--- config.mk ---
export PLATFORM = asap7
export DESIGN_NAME = seq_gen_detect
export DESIGN_NICKNAME = d
export VERILOG_FILES = /design/src/rtl/seq_gen_detect.sv
export SDC_FILE = /design/constraint.sdc
export NUM_CORES = 1
export LEC_CHECK = 0
export BUFFER_PORTS_ARGS = -buffer_cell BUFx4_ASAP7_75t_R
export CORE_UTILIZATION = 38
export CORNER = TC
export DETAILED_ROUTE_END_ITERATION = 8
export MAX_ROUTING_LAYER = M5
export PLACE_DENSITY_LB_ADDON = 0.1
export SLEW_MARGIN = 20
export SYNTH_ARGS = -nofsm -noshare
export SYNTH_HDL_FRONTEND = slang
export SYNTH_SLANG_ARGS = --single-unit
--- constraint.sdc ---
# times in ps, capacitances in fF
create_clock -name clk -period 320 [get_ports clk]
set_input_delay 80 -clock clk [delete_from_list [all_inputs] [get_ports clk]]
set_output_delay 80 -clock clk [all_outputs]
set_load 5 [all_outputs]
--- src/rtl/seq_gen_detect.sv ---
// Cyclic bit-stream generator feeding a KMP-style pattern detector.
// The detector has a Mealy hit (same cycle) and a Moore hit (next cycle),
// and a saturating hit counter. Overlap mode is selected per step at run time.
module seq_gen_detect #(
  parameter int               PAT_W   = 4,
  parameter logic [PAT_W-1:0] PATTERN = 4'b1011,
  parameter int               GEN_W   = 8,
  parameter logic [GEN_W-1:0] GEN_SEQ = 8'b1011_0110,
  parameter int               CNT_W   = 8
) (
  input  logic             clk,
  input  logic             nres,
  input  logic             en,
  input  logic             overlap,
  input  logic             clr_cnt,
  output logic             gen_bit,
  output logic             OUTP_MEALY,
  output logic             OUTP_MOORE,
  output logic [CNT_W-1:0] hit_cnt,
  output logic             cnt_sat
);

  // States 0..PAT_W-1 are matched-prefix lengths; PAT_W itself is S_FULL.
  localparam int SW = $clog2(PAT_W + 1);
  localparam int IW = $clog2(GEN_W);
  localparam logic [SW-1:0] S0     = '0;
  localparam logic [SW-1:0] S_FULL = SW'(PAT_W);

  // Longest prefix of PATTERN that is a suffix of (prefix of length k, then b).
  // Returns PAT_W when the whole pattern completes, so S_FULL falls out naturally.
  function automatic int kmp_next(input int k, input int b);
    int best;
    int pos;
    int sb;
    bit ok;
    best = 0;
    for (int l = 1; l <= k + 1; l++) begin
      ok = 1'b1;
      for (int j = 0; j < l; j++) begin
        pos = k + 1 - l + j;
        sb  = (pos == k) ? b : int'(PATTERN[PAT_W-1-pos]);
        if (sb != int'(PATTERN[PAT_W-1-j])) ok = 1'b0;
      end
      if (ok) best = l;
    end
    return best;
  endfunction

  // Longest proper prefix of PATTERN that is also a suffix (KMP failure value).
  function automatic int kmp_border(input int n);
    int best;
    bit ok;
    best = 0;
    for (int l = 1; l < n; l++) begin
      ok = 1'b1;
      for (int j = 0; j < l; j++) begin
        if (PATTERN[n-1-j] != PATTERN[l-1-j]) ok = 1'b0;
      end
      if (ok) best = l;
    end
    return best;
  endfunction

  localparam logic [SW-1:0] BORDER_ST = SW'(kmp_border(PAT_W));

  logic [SW-1:0]    nxt_tab [PAT_W][2];
  logic [GEN_W-1:0] seq_rev;
  logic [IW-1:0]    idx_q, idx_d;
  logic [SW-1:0]    state_q, state_d;
  logic [SW-1:0]    eff_state;
  logic [SW-1:0]    step_next;
  logic [CNT_W-1:0] cnt_q, cnt_d;

  // Transition table is fixed at elaboration; no runtime table state.
  genvar gi;
  generate
    for (gi = 0; gi < PAT_W; gi++) begin : g_tab
      localparam logic [SW-1:0] N0 = SW'(kmp_next(gi, 0));
      localparam logic [SW-1:0] N1 = SW'(kmp_next(gi, 1));
      assign nxt_tab[gi][0] = N0;
      assign nxt_tab[gi][1] = N1;
    end
    // Bit-reverse the sequence so idx addresses it directly (MSB emitted first).
    for (gi = 0; gi < GEN_W; gi++) begin : g_rev
      assign seq_rev[gi] = GEN_SEQ[GEN_W-1-gi];
    end
  endgenerate

  assign gen_bit    = seq_rev[idx_q];
  assign OUTP_MOORE = (state_q == S_FULL);
  assign hit_cnt    = cnt_q;
  assign cnt_sat    = &cnt_q;

  // Generator index advances once per step and wraps at GEN_W-1.
  always_comb begin
    idx_d = idx_q;
    if (en) begin
      if (idx_q == IW'(GEN_W - 1)) idx_d = '0;
      else                         idx_d = idx_q + IW'(1);
    end
  end

  // Detector next state and Mealy hit; S_FULL exits via the border or S0.
  always_comb begin
    eff_state = state_q;
    if (state_q == S_FULL) eff_state = overlap ? BORDER_ST : S0;
    step_next  = nxt_tab[eff_state][gen_bit];
    state_d    = state_q;
    OUTP_MEALY = 1'b0;
    if (en) begin
      state_d    = step_next;
      OUTP_MEALY = (step_next == S_FULL);
    end
  end

  // Hit counter: clear wins over a hit; saturates instead of wrapping.
  always_comb begin
    cnt_d = cnt_q;
    if (clr_cnt)                     cnt_d = '0;
    else if (OUTP_MEALY && !cnt_sat) cnt_d = cnt_q + CNT_W'(1);
  end

  // State registers with asynchronous active-low reset.
  always_ff @(posedge clk or negedge nres) begin
    if (!nres) begin
      idx_q   <= '0;
      state_q <= S0;
      cnt_q   <= '0;
    end else begin
      idx_q   <= idx_d;
      state_q <= state_d;
      cnt_q   <= cnt_d;
    end
  end

endmodule

**Word-level counts from Yosys, hierarchy flattened**

Memories as Yosys holds them, arrays and structs flattened.
Cells that the tools add are included.

- Register bits: 14
- Bits in read-only memories: 8
- Memories: 1

Memory list:

| name | words | width | rd ports | clocked after Yosys merged registers in | write ports | line | source |
|---|---|---|---|---|---|---|---|
| (no name shown) | 8 | 1 | 1 | 0 | 0 | 89 | `assign gen_bit = seq_rev[idx_q];` |

- Add/subtract/negate cells: 2
- $lt $le $gt $ge: 3
- Equality and inequality tests: 3
- Mux-type cells: 13
- Bitwise gates (word level): 2
- Reduce and logical (&&, ||, !) cells: 4

Operators by type and width:

| kind | number |
|---|---|
| $mux W8 | 2 |
| $mux W3 | 5 |
| $bmux W6 S2 | 1 |
| $mux W6 | 2 |
| $eq A3 B3 Y1 const B | 3 |
| $add A8 B1 Y8 const B | 1 |
| $reduce_and A8 Y1 | 1 |
| $ge A4 B3 Y1 const B | 1 |
| $lt A3 B4 Y1 const B | 1 |
| $not A3 Y4 | 1 |
| $add A3 B1 Y3 const B | 1 |
| $mux W1 | 3 |
| $ge A2 B2 Y1 const B | 1 |
| $not A1 Y2 | 1 |
| $reduce_bool A2 Y1 | 1 |
| $logic_and A1 B1 Y1 | 1 |
| $logic_not A1 Y1 | 1 |

**Logic depth before layout (Yosys ltp)**

Gate-level depths: netlist (run 1).

- Depth after elaboration: 14
- Mapped depth: 5

**Least setup slack after synthesis (run 1)**

No wires, ideal clock.

- Kind: flip-flop to output port
- Start: reg idx_q[0]
- End: out OUTP_MEALY
- Arrival time: 209.8 ps
- Data required time: 240.0 ps
- Path slack: 30.2 ps
- Cell stages (with the launch flop): 5
- Cells stage by stage: DFFASRHQNx1 -> XOR2x2 -> AO21x1 -> INVx2 -> AND2x2

- Longest elaborated chain between the ends: 8

RTL lines:

| element | line | source |
|---|---|---|
| start, declared | 68 | `logic [IW-1:0] idx_q, idx_d;` |
| start signal, assigned | 130 | `idx_q <= idx_d;` |
| $mem_v2 Z8 W1 | -- |  |
| $mux W1 (not written as such) | 89 |  |
| net gen_bit | 16 | `output logic gen_bit,` |
| $not A1 Y2 (not written as such) | 107 | `step_next = nxt_tab[eff_state][gen_bit];` |
| $mux W3 (not written as such) (3 in a row) | 107 |  |
| $eq A3 B3 Y1 | 112 | `OUTP_MEALY = (step_next == S_FULL);` |
| $mux W1 | 110 | `if (en) begin` |
| end, declared | 17 | `output logic OUTP_MEALY,` |

The timed path passes the listed nets, and every way through them passes these cells. The select of a mux whose other input is x is not followed.

**Worst setup path in the final report (run 1)**

- Start: reg idx_q[0]
- End: out OUTP_MEALY

- Longest elaborated chain between the ends: 8

RTL lines:

| element | line |
|---|---|
| $mem_v2 Z8 W1 | -- |
| $mux W1 (not written as such) | 89 |
| $not A1 Y2 (not written as such) | 107 |
| $mux W3 (not written as such) (3 in a row) | 107 |
| $eq A3 B3 Y1 | 112 |
| $mux W1 | 110 |

No other way between the ends. The select of a mux whose other input is x is not followed.

==> results by group, run 1 <==
Die
  • Starting Density: 0.393
  • Die area: 60.7 um2
  • Die width: 7.79 um
  • Die height: 7.79 um
  • Core Region: 32.5 um2
  • # rows: 21
  • Io pins: 17

Clocking
  • Clk sinks: 14
  • Clock Latency Late Sink: 43 ps
  • Clock transition at path regs: 26 ps
  • Clock tree buffer depth: 2
  • Clock root buffer: BUFx2
  • CTS tree: done
  • H-tree levels: 1
  • Inserted Clock Buffers: 3

Timing
  • Fmax: 3140 MHz
  • Clk_skew: 2.93 ps
  • Tmin final: 318 ps
  • Max Slew Vio Count: 0
  • Final setup margin: 1.58 ps
  • Fin crit share: 0.995
  • Hold slack: 35.1 ps
  • Final hold vios: 0
  • Worst slew pin tran: 78.6 ps
  • Setup violators final: 0
  • Max_slew headroom: 0.754
  • RSZ-0062 raised after global routing: yes

Pwr
  • Switching portion of total power: 0.389
  • Sw power: 94.0 uW
  • Clk pwr share: 0.154
  • Comb pwr share: 0.579
  • Lkg Pwr: 15.0 nW
  • Register share of total power: 0.267
  • Pwr/cell area: 13300 nW/um2
  • Pint: 147 uW
  • Max IR drop VDD: 10.1 mV
  • Pwr Total: 241 uW

Setup path
  • Slowest Stage Delay on Critical Path: 75 ps
  • Critical Path AT: 238 ps
  • Slowest CP cell: DFFASRHQNx1
  • Crit Path Category: flop to output pin
  • Max FO, Critical Path: 4
  • Worst endpoint required time: 240 ps
  • Startpoint types: flop
  • Critical path, cell by cell: XOR2x2 > AO21x1 > INVx2 > AND2x4 > BUFx6f
  • CP endpoint kind: output pin
  • Buf/Inv on CP: 2
  • Crit path max-delay family: flip-flops

Synth
  • Top post-synthesis cells by area: DFFASRHQNx1, AO31x2, INVx1, AND3x1, AO21x1
  • Yosys top cell area share: 0.416
  • Most common cell in the netlist: DFFASRHQNx1
  • Top FF cell, synth: DFFASRHQNx1
  • Post-Syn Area per Cell: 0.150 um2
  • Cell Area, Synth: 12.7 um2
  • Yosys top cell by area: DFFASRHQNx1
  • Synth cell count leaders: DFFASRHQNx1, INVx1, AND3x1, AO21x1
  • Unique masters post-synth: 24
  • #FFs+latches synth: 14
  • Sequential fraction of the synthesis area: 0.416
  • Cells after Synth: 85
  • FFs w/ async S/R, synth: 1.00
  • Yosys warnings: 1

Routing
  • Drt pass-1 iters: 2
  • M2 WL: 97 um
  • WL M4: 18 um
  • Via count: 987
  • Post-DRT Antenna Nets: 0
  • DR iter-0 viols: 25
  • Via density: 5.61
  • M3 WL: 121 um
  • Avg WL per Cell: 1.42 um
  • DRC viols: 0
  • Overall routed net length: 250 um

Run
  • Max cap viols: 0

Placement
  • Number of port buffers: 16
  • Cells after DPL: 158
  • Pre-CTS setup slack: 38.1 ps
  • DP HPWL: 187 um
  • RePlAce Congestion: 0.496

Global route
  • Number of global-route vias before repair: 876
  • First-pass GRT wire length: 382 um
  • Largest net degree at the start of global routing: 15
  • Tot GR Track Use: 0.0671
  • Total grt overflow: 0

Final layout
  • Ant. Diodes: 0
  • Share of cells above drive strength 1: 0.425
  • Nets@finish: 140
  • Post-layout util: 0.559
  • Layout area overhead: 42.3%
  • Post-route insts no fill: 176
  • Fill count: 180

Run status
  • Status: complete, no violations

Hold path
  • HP Class: input port to asynchronous set/reset pin
## worst reg2reg max path, stage delays in order (launching register included)
cell and delay (ps):
DFFASRHQNx1 70, OR4x2 53, BUFx3 29, OR3x1 42, OR5x1 48, OA211x2 37
## power groups by stage
stage          logic, mW  clock network (mW)  registers [mW]
3_3_place_gp       0.104                   0          0.0674
5_1_grt            0.146              0.0398          0.0654
4_1_cts            0.116              0.0377          0.0646
3_5_place_dp       0.105                   0          0.0676
2_1_floorplan     0.0756                   0          0.0678
6_report           0.140              0.0372          0.0645
## path summary, 6_finish.rpt
kind,start,to,slack (ps),cells after the start
setup / recovery,idx_q[0],OUTP_MEALY,2,5
hold reg to reg,state_q[2],state_q[2],75,2
min in group clk,clr_cnt,hit_cnt[7],51,2
setup reg to reg,hit_cnt[2],hit_cnt[6],39,5
max in group asynchronous,nres,idx_q[1],270,1
hold / removal,nres,state_q[0],35,1
## through the flow
step	TNS, ps	area (um2)
floorplan	0	13.3
global placement	0	16.3
detailed placement	0	16.3
CTS	-2.97	17.1
global route	-5.86	18.1
finish	0	18.1
## cells by family after synthesis
| family | Yosys count | share of synthesized area |
|---|---|---|
| buffers and inverters | 16 | 0.0664 |
| AND/OR/NAND/NOR | 27 | 0.205 |
| AO/OA/AOI/OAI | 24 | 0.271 |
| flip-flops | 14 | 0.416 |
| XOR/XNOR | 3 | 0.0378 |
| other | 1 | 0.00343 |
## cell type report
| cell class | count | area, um2 | share of cell area |
|---|---|---|---|
| repair buffers | 34 | 3.35 | 0.185 |
| well taps | 42 | 1.22 | 0.0675 |
| flip-flops and latches | 14 | 5.31 | 0.293 |
| tie cells | 14 | 0.612 | 0.0338 |
| inverters | 14 | 0.627 | 0.0346 |
| clock buffers | 4 | 0.394 | 0.0217 |
| multi-input cells | 54 | 6.62 | 0.365 |
## what timing repair did
| action | CTS | global route |
|---|---|---|
| pin swaps | 2 | 1 |
| hold buffers | 0 | 0 |
| gates resized for setup | 6 | 2 |
| setup endpoints to repair | 3 | 3 |
| cloned | 0 | 0 |
| setup buffers | 3 | 11 |
## cell usage in the layout, fill, tap and decap left out
cell / n
AOI21x1: 2
AND2x4: 1
OA21x2: 1
NAND2x1: 1
BUFx8: 1
BUFx6f: 3
NOR2x1: 5
OAI21x1: 2
OA211x2: 4
AOI211x1: 3
OR5x1: 1
NOR3x1: 2
OR3x1: 4
OR4x2: 1
BUFx4: 14
OR4x1: 4
AO31x2: 4
INVx1: 13
XNOR2x2: 1
AND3x1: 6
AND2x2: 2
DFFASRHQNx1: 14
OA31x2: 2
BUFx2: 3
BUFx3: 17
AO21x1: 6
INVx2: 1
XOR2x2: 2
TIEHIx1: 14
## metal layers
layer | vias to the layer above | track usage | part of all wire
M3 | 52 | 0.0970 | 0.48
M6 | 0 | - | 0
M4 | 17 | 0.0154 | 0.072
M2 | 535 | 0.113 | 0.39
M7 | - | - | 0
M1 | 383 | - | -
M5 | 0 | 0.0283 | 0.048
## sequential cells by signal (all words and copies together), names as in the netlist
signal	flops
hit_cnt	8
idx_q	3
state_q	3
Power figures use the tool's default switching activity.
==> run 2: changes to the inputs <==
--- a/config.mk
+++ b/config.mk
@@ -6,7 +6,7 @@
 export NUM_CORES = 1
 export LEC_CHECK = 0
 export BUFFER_PORTS_ARGS = -buffer_cell BUFx4_ASAP7_75t_R
-export CORE_UTILIZATION = 38
+export CORE_UTILIZATION = 55
 export CORNER = TC
 export DETAILED_ROUTE_END_ITERATION = 8
 export MAX_ROUTING_LAYER = M5
==> results by group, run 2 (same netlist as run 1, synthesis figures left out) <==
Run status
  • Status: complete, no violations

Hold path
  • HP Class: input port to asynchronous set/reset pin

Timing
  • Final TNS setup: 0 ps (unchanged)
  • RSZ-0062 raised after global routing: yes
  • Setup violators final: 0 (unchanged)
  • Worst slew pin tran: 80.5 ps (+1.87 ps)
  • Max_slew headroom: 0.748 (-0.00585)
  • Final hold vios: 0 (unchanged)
  • Tmin final: 320 ps (+1.49 ps)
  • Clk_skew: 3.54 ps (+0.611 ps)
  • Fmax: 3130 MHz (-0.47%)
  • Max Slew Vio Count: 0 (unchanged)
  • Fin crit share: 1.00 (+0.00466)

Setup path
  • Worst r2r path cells: 5 (unchanged)
  • Critical Path AT: 240 ps (about the same)
  • Crit. Startpoint: idx_q[0]
  • Worst endpoint required time: 240 ps (about the same)
  • Startpoint types: flop
  • Critical path, cell by cell: XOR2x2 > AO21x1 > INVx2 > AND2x4 > BUFx6f
  • Buf/Inv on CP: 2 (unchanged)
  • Reg-to-reg startpoint: hit_cnt[1]
  • Setup slack, reg-to-reg: 37 ps (-2 ps)
  • CP endpoint kind: output pin
  • Crit Path Category: flop to output pin
  • Reg2reg end: hit_cnt[6]
  • Max FO, Critical Path: 3 (-1)
  • Slowest Stage Delay on Critical Path: 75 ps (about the same)
  • Crit path max-delay family: flip-flops
  • Slowest CP cell: DFFASRHQNx1

Routing
  • DRC viols: 0 (unchanged)
  • Via count: 1036 (+5.0%)
  • M3 WL: 139 um (+15%)
  • DR iter-0 viols: 25 (unchanged)
  • M2 WL: 92 um (-5.2%)
  • Post-DRT Antenna Nets: 0 (unchanged)
  • Via density: 6.17 (+10%)
  • Drt pass-1 iters: 2 (unchanged)
  • WL M4: 30 um (+67%)
  • Avg WL per Cell: 1.63 um (+14%)
  • Overall routed net length: 273 um (+9.2%)

Placement
  • Post-DP Area: 16.2 um2 (-0.89%)
  • Number of port buffers: 16 (unchanged)
  • RePlAce Congestion: 0.511 (+2.9%)
  • DP HPWL: 179 um (-4.3%)

Clocking
  • Inserted Clock Buffers: 3 (unchanged)
  • CTS tree: done
  • Clock tree buffer depth: 2 (unchanged)
  • Clock Latency Late Sink: 43 ps (about the same)
  • Clock root buffer: BUFx2
  • Clock transition at path regs: 26 ps (about the same)
  • H-tree levels: 1 (unchanged)
  • Clk sinks: 14 (unchanged)

Die
  • Die height: 6.81 um (-13%)
  • # rows: 17 (-19%)
  • Die width: 6.81 um (-13%)
  • Die area: 46.4 um2 (-24%)
  • Starting Density: 0.584 (+0.192)
  • Core Region: 21.8 um2 (-33%)
  • Io pins: 17 (unchanged)

Final layout
  • Share of cells above drive strength 1: 0.425 (unchanged)
  • Post-layout util: 0.826 (+0.267)
  • Fill count: 107 (-41%)
  • Highest-count cells in the layout ignoring fill and taps: BUFx3, DFFASRHQNx1, TIEHIx1, BUFx4, INVx1
  • Ant. Diodes: 0 (unchanged)
  • Commonest non-fill, non-tap cell in the layout: BUFx3
  • Layout area overhead: 41.4%
  • Layout Cell Area excl Fill: 18.0 um2 (-0.64%)
  • Nets@finish: 140 (unchanged)
  • Max reg flops: 8 (unchanged)

Global route
  • Total grt overflow: 0 (unchanged)
  • Number of global-route vias before repair: 836 (-4.6%)
  • First-pass GRT wire length: 379 um (-0.79%)
  • Tot GR Track Use: 0.0892 (+0.0222)
  • Largest net degree at the start of global routing: 15 (unchanged)

Pwr
  • Lkg Pwr: 15.1 nW (+0.75%)
  • Pwr/cell area: 14100 nW/um2 (+5.9%)
  • Pwr Total: 254 uW (+5.2%)
  • Max IR drop VDD: 7.14 mV (-29%)

Run
  • Max cap viols: 0 (unchanged)
run 2: power breakdown:
part           total, mW  switching (mW)  internal, mW
logic              0.151          0.0690        0.0822
registers         0.0660          0.0133        0.0527
clock network     0.0369          0.0169        0.0200
total              0.254          0.0991         0.155
run 2: timing repair:
action                     in CTS  in global routing
setup buffers                   2                 11
setup endpoints to repair       3                  3
pin swaps                       1                  3
hold buffers                    0                  0
resized for setup               5                  4
run 2: worst max-delay path by stage:
stage,slack [ps],depth (start not counted),end
2_1_floorplan,30,4,OUTP_MEALY
3_3_place_gp,39,5,gen_bit
3_5_place_dp,38,5,gen_bit
4_1_cts,-2,5,OUTP_MEALY
5_1_grt,-6,5,OUTP_MEALY
6_report,0.09,5,OUTP_MEALY
run 2: stage by stage:
| stage | setup slack [ps] | hold WS, ps | instances |
|---|---|---|---|
| 2_1_floorplan | 30.2 | 58.8 | 98 |
| 3_3_place_gp | 38.9 | 67.3 | 151 |
| 3_5_place_dp | 37.7 | 71.3 | 151 |
| 4_1_cts | -1.67 | 33.8 | 157 |
| 5_1_grt | -6.10 | 31.1 | 168 |
| 6_report | 0.0894 | 33.2 | 168 |
run 2: area by class of cell:
class / count / area, um2 / area share
clock buffers: 4 / 0.394 / 0.0218
inverters: 14 / 0.627 / 0.0348
multi-input cells: 54 / 6.62 / 0.367
flip-flops and latches: 14 / 5.31 / 0.294
well taps: 34 / 0.991 / 0.0550
tie cells: 14 / 0.612 / 0.0340
repair buffers: 34 / 3.47 / 0.193
run 2: layer usage:
layer / track usage / vias to the layer above / part of all wire
M5: 0.0351 / 0 / 0.040
M3: 0.132 / 85 / 0.51
M4: 0.0200 / 15 / 0.11
M7: - / - / 0
M1: - / 383 / -
M6: - / 0 / 0
M2: 0.150 / 553 / 0.34
==> run 3: changes to the inputs <==
--- a/config.mk
+++ b/config.mk
@@ -5,9 +5,12 @@
 export SDC_FILE = /design/constraint.sdc
 export NUM_CORES = 1
 export LEC_CHECK = 0
+export ABC_AREA = 1
 export BUFFER_PORTS_ARGS = -buffer_cell BUFx4_ASAP7_75t_R
+export CORE_MARGIN = 1.5
 export CORE_UTILIZATION = 55
 export CORNER = TC
+export CTS_CLUSTER_SIZE = 12
 export DETAILED_ROUTE_END_ITERATION = 8
 export MAX_ROUTING_LAYER = M5
 export PLACE_DENSITY_LB_ADDON = 0.1
==> results by group, run 3 <==
Setup path
  • Startpoint types: flop
  • CP endpoint kind: output pin
  • Worst endpoint required time: 240 ps (about the same)
  • Crit. Startpoint: hit_cnt[0]
  • Max FO, Critical Path: 4 (+1)
  • Reg2reg end: hit_cnt[4]
  • Worst r2r path cells: 8 (+3)
  • Crit Path Category: flop to output pin
  • Setup slack, reg-to-reg: 43 ps (+6 ps)
  • Critical Path AT: 236 ps (-4 ps)
  • Reg-to-reg startpoint: idx_q[0]

Hold path
  • HP Class: input port to asynchronous set/reset pin

Synth
  • Cells after Synth: 96 (+13%)
  • #FFs+latches synth: 14 (unchanged)
  • Yosys warnings: 1 (unchanged)
  • Yosys top cell area share: 0.404 (-0.0129)
  • Top post-synthesis cells by area: DFFASRHQNx1, NOR2x1, OAI21x1, AOI21x1, INVx1
  • Sequential fraction of the synthesis area: 0.404 (-0.0129)
  • Most common cell in the netlist: INVx1
  • FFs w/ async S/R, synth: 1.00 (unchanged)
  • Synth cell count leaders: INVx1, NOR2x1, DFFASRHQNx1, OAI21x1, AOI21x1
  • Cell Area, Synth: 13.2 um2 (+3.2%)
  • Unique masters post-synth: 22 (-8.3%)
  • Post-Syn Area per Cell: 0.137 um2 (-8.6%)
  • Top FF cell, synth: DFFASRHQNx1
  • Yosys top cell by area: DFFASRHQNx1

Final layout
  • Post-layout util: 0.794 (-0.0321)
  • Layout area overhead: 34.7%
  • Fill count: 113 (+5.6%)
  • Ant. Diodes: 0 (unchanged)
  • Max reg flops: 8 (unchanged)
  • Highest-count cells in the layout ignoring fill and taps: INVx1, NOR2x1, DFFASRHQNx1, TIEHIx1, BUFx4
  • Commonest non-fill, non-tap cell in the layout: INVx1
  • Share of cells above drive strength 1: 0.343 (-0.0825)
  • Nets@finish: 147 (+5.0%)
  • Post-route insts no fill: 174 (+3.6%)

Placement
  • DP HPWL: 184 um (+2.4%)
  • RePlAce Congestion: 0.560 (+9.6%)
  • Cells after DPL: 161 (+6.6%)
  • Number of port buffers: 16 (unchanged)

Timing
  • Final hold vios: 0 (unchanged)
  • Fmax: 3170 MHz (+1.3%)
  • RSZ-0062 raised after global routing: yes
  • Worst slew pin tran: 96.1 ps (+15.6 ps)
  • Tmin final: 316 ps (-4.09 ps)
  • Fin crit share: 0.987 (-0.0128)
  • Max Slew Vio Count: 0 (unchanged)
  • Clk_skew: 2.61 ps (-0.934 ps)
  • Setup violators final: 0 (unchanged)
  • Max_slew headroom: 0.700 (-0.0487)

Routing
  • Post-DRT Antenna Nets: 0 (unchanged)
  • DRC viols: 0 (unchanged)
  • Overall routed net length: 226 um (-17%)
  • Via density: 5.21 (-16%)
  • Via count: 906 (-13%)
  • M3 WL: 111 um (-20%)
  • Avg WL per Cell: 1.30 um (-20%)
  • Drt pass-1 iters: 2 (unchanged)
  • DR iter-0 viols: 12 (-52%)
  • M2 WL: 86 um (-6.5%)
  • WL M4: 15 um (-50%)

Die
  • Starting Density: 0.590 (+0.00533)
  • Die height: 7.89 um (+16%)
  • Die area: 62.2 um2 (+34%)
  • # rows: 17 (unchanged)
  • Io pins: 17 (unchanged)
  • Core Region: 22.3 um2 (+2.3%)
  • Die width: 7.89 um (+16%)

Run
  • Max cap viols: 0 (unchanged)

Run status
  • Status: complete, no violations

Global route
  • First-pass GRT wire length: 388 um (+2.4%)
  • Number of global-route vias before repair: 888 (+6.2%)
  • Tot GR Track Use: 0.0651 (-0.0242)
  • Largest net degree at the start of global routing: 15 (unchanged)
  • Total grt overflow: 0 (unchanged)

Clocking
  • Clock transition at path regs: 24 ps (-2 ps)
  • Inserted Clock Buffers: 3 (unchanged)
  • Clock tree buffer depth: 2 (unchanged)
  • Clk sinks: 14 (unchanged)
  • Clock Latency Late Sink: 42 ps (about the same)
  • H-tree levels: 1 (unchanged)
  • CTS tree: done
  • Clock root buffer: BUFx2

Pwr
  • Pwr/cell area: 12800 nW/um2 (-9.2%)
  • Max IR drop VDD: 3.94 mV (-45%)
  • Lkg Pwr: 13.4 nW (-11%)
run 3: power by group:
part,internal (mW),switching (mW)
Sequential,0.0556,0.0140
Combinational,0.0657,0.0660
Clock,0.00973,0.0157
run 3: logic make-up after synthesis:
family / share of synthesized area
DFF: 0.404
AOI/OAI and AO/OA: 0.190
buffers and inverters: 0.0710
and+or+nand+nor: 0.259
other: 0.00333
xor gates and xnor gates: 0.0732
run 3: critical path, cell delays in order (launching register included):
cell and delay [ps]:
DFFASRHQNx1 64, NOR2x1 22, NAND2x2 23, NOR2x2 18, NAND2x2 19, INVx4 13
BUFx4 32
run 3: what timing repair did:
action / in CTS / in global routing
setup buffers: 6 / 4
pin swaps: 2 / 5
gates resized for setup: 1 / 3
setup endpoints to repair: 2 / 3
hold buffers: 0 / 0
run 3: area by class of cell:
type	count	area [um2]	area share
tie cells	14	0.612	0.0346
flip-flops and latches	14	5.31	0.300
repair buffers	28	2.71	0.153
multi-input cells	61	6.93	0.391
clock buffers	3	0.219	0.0123
inverters	20	0.948	0.0535
well taps	34	0.991	0.0560
run 3: layer usage:
layer | track usage | share of wire
M7 | - | 0
M6 | - | 0
M5 | 0.0266 | 0.053
M4 | 0.0117 | 0.066
M3 | 0.102 | 0.49
M2 | 0.103 | 0.38
run 3: worst max path at each step:
stage / slack (ps) / end / cells after the start
floorplan: 21 / OUTP_MEALY / 4
global placement: 32 / cnt_sat / 6
detailed placement: 29 / cnt_sat / 6
CTS: 1 / OUTP_MEALY / 5
global route: -3 / cnt_sat / 6
finish: 4 / cnt_sat / 6
run 3: metrics by stage:
step | cell area, um2 | setup slack [ps] | hold WS [ps] | total power [mW] | setup TNS, ps
2_1_floorplan | 13.7 | 21.3 | 55.7 | 0.155 | 0
3_5_place_dp | 16.5 | 29.2 | 58.1 | 0.182 | 0
6_report | 17.7 | 4.18 | 36.4 | 0.227 | 0
5_1_grt | 17.7 | -3.49 | 35.2 | 0.234 | -3.49
3_3_place_gp | 16.5 | 32.0 | 57.4 | 0.180 | 0
4_1_cts | 17.3 | 1.11 | 36.3 | 0.218 | 0
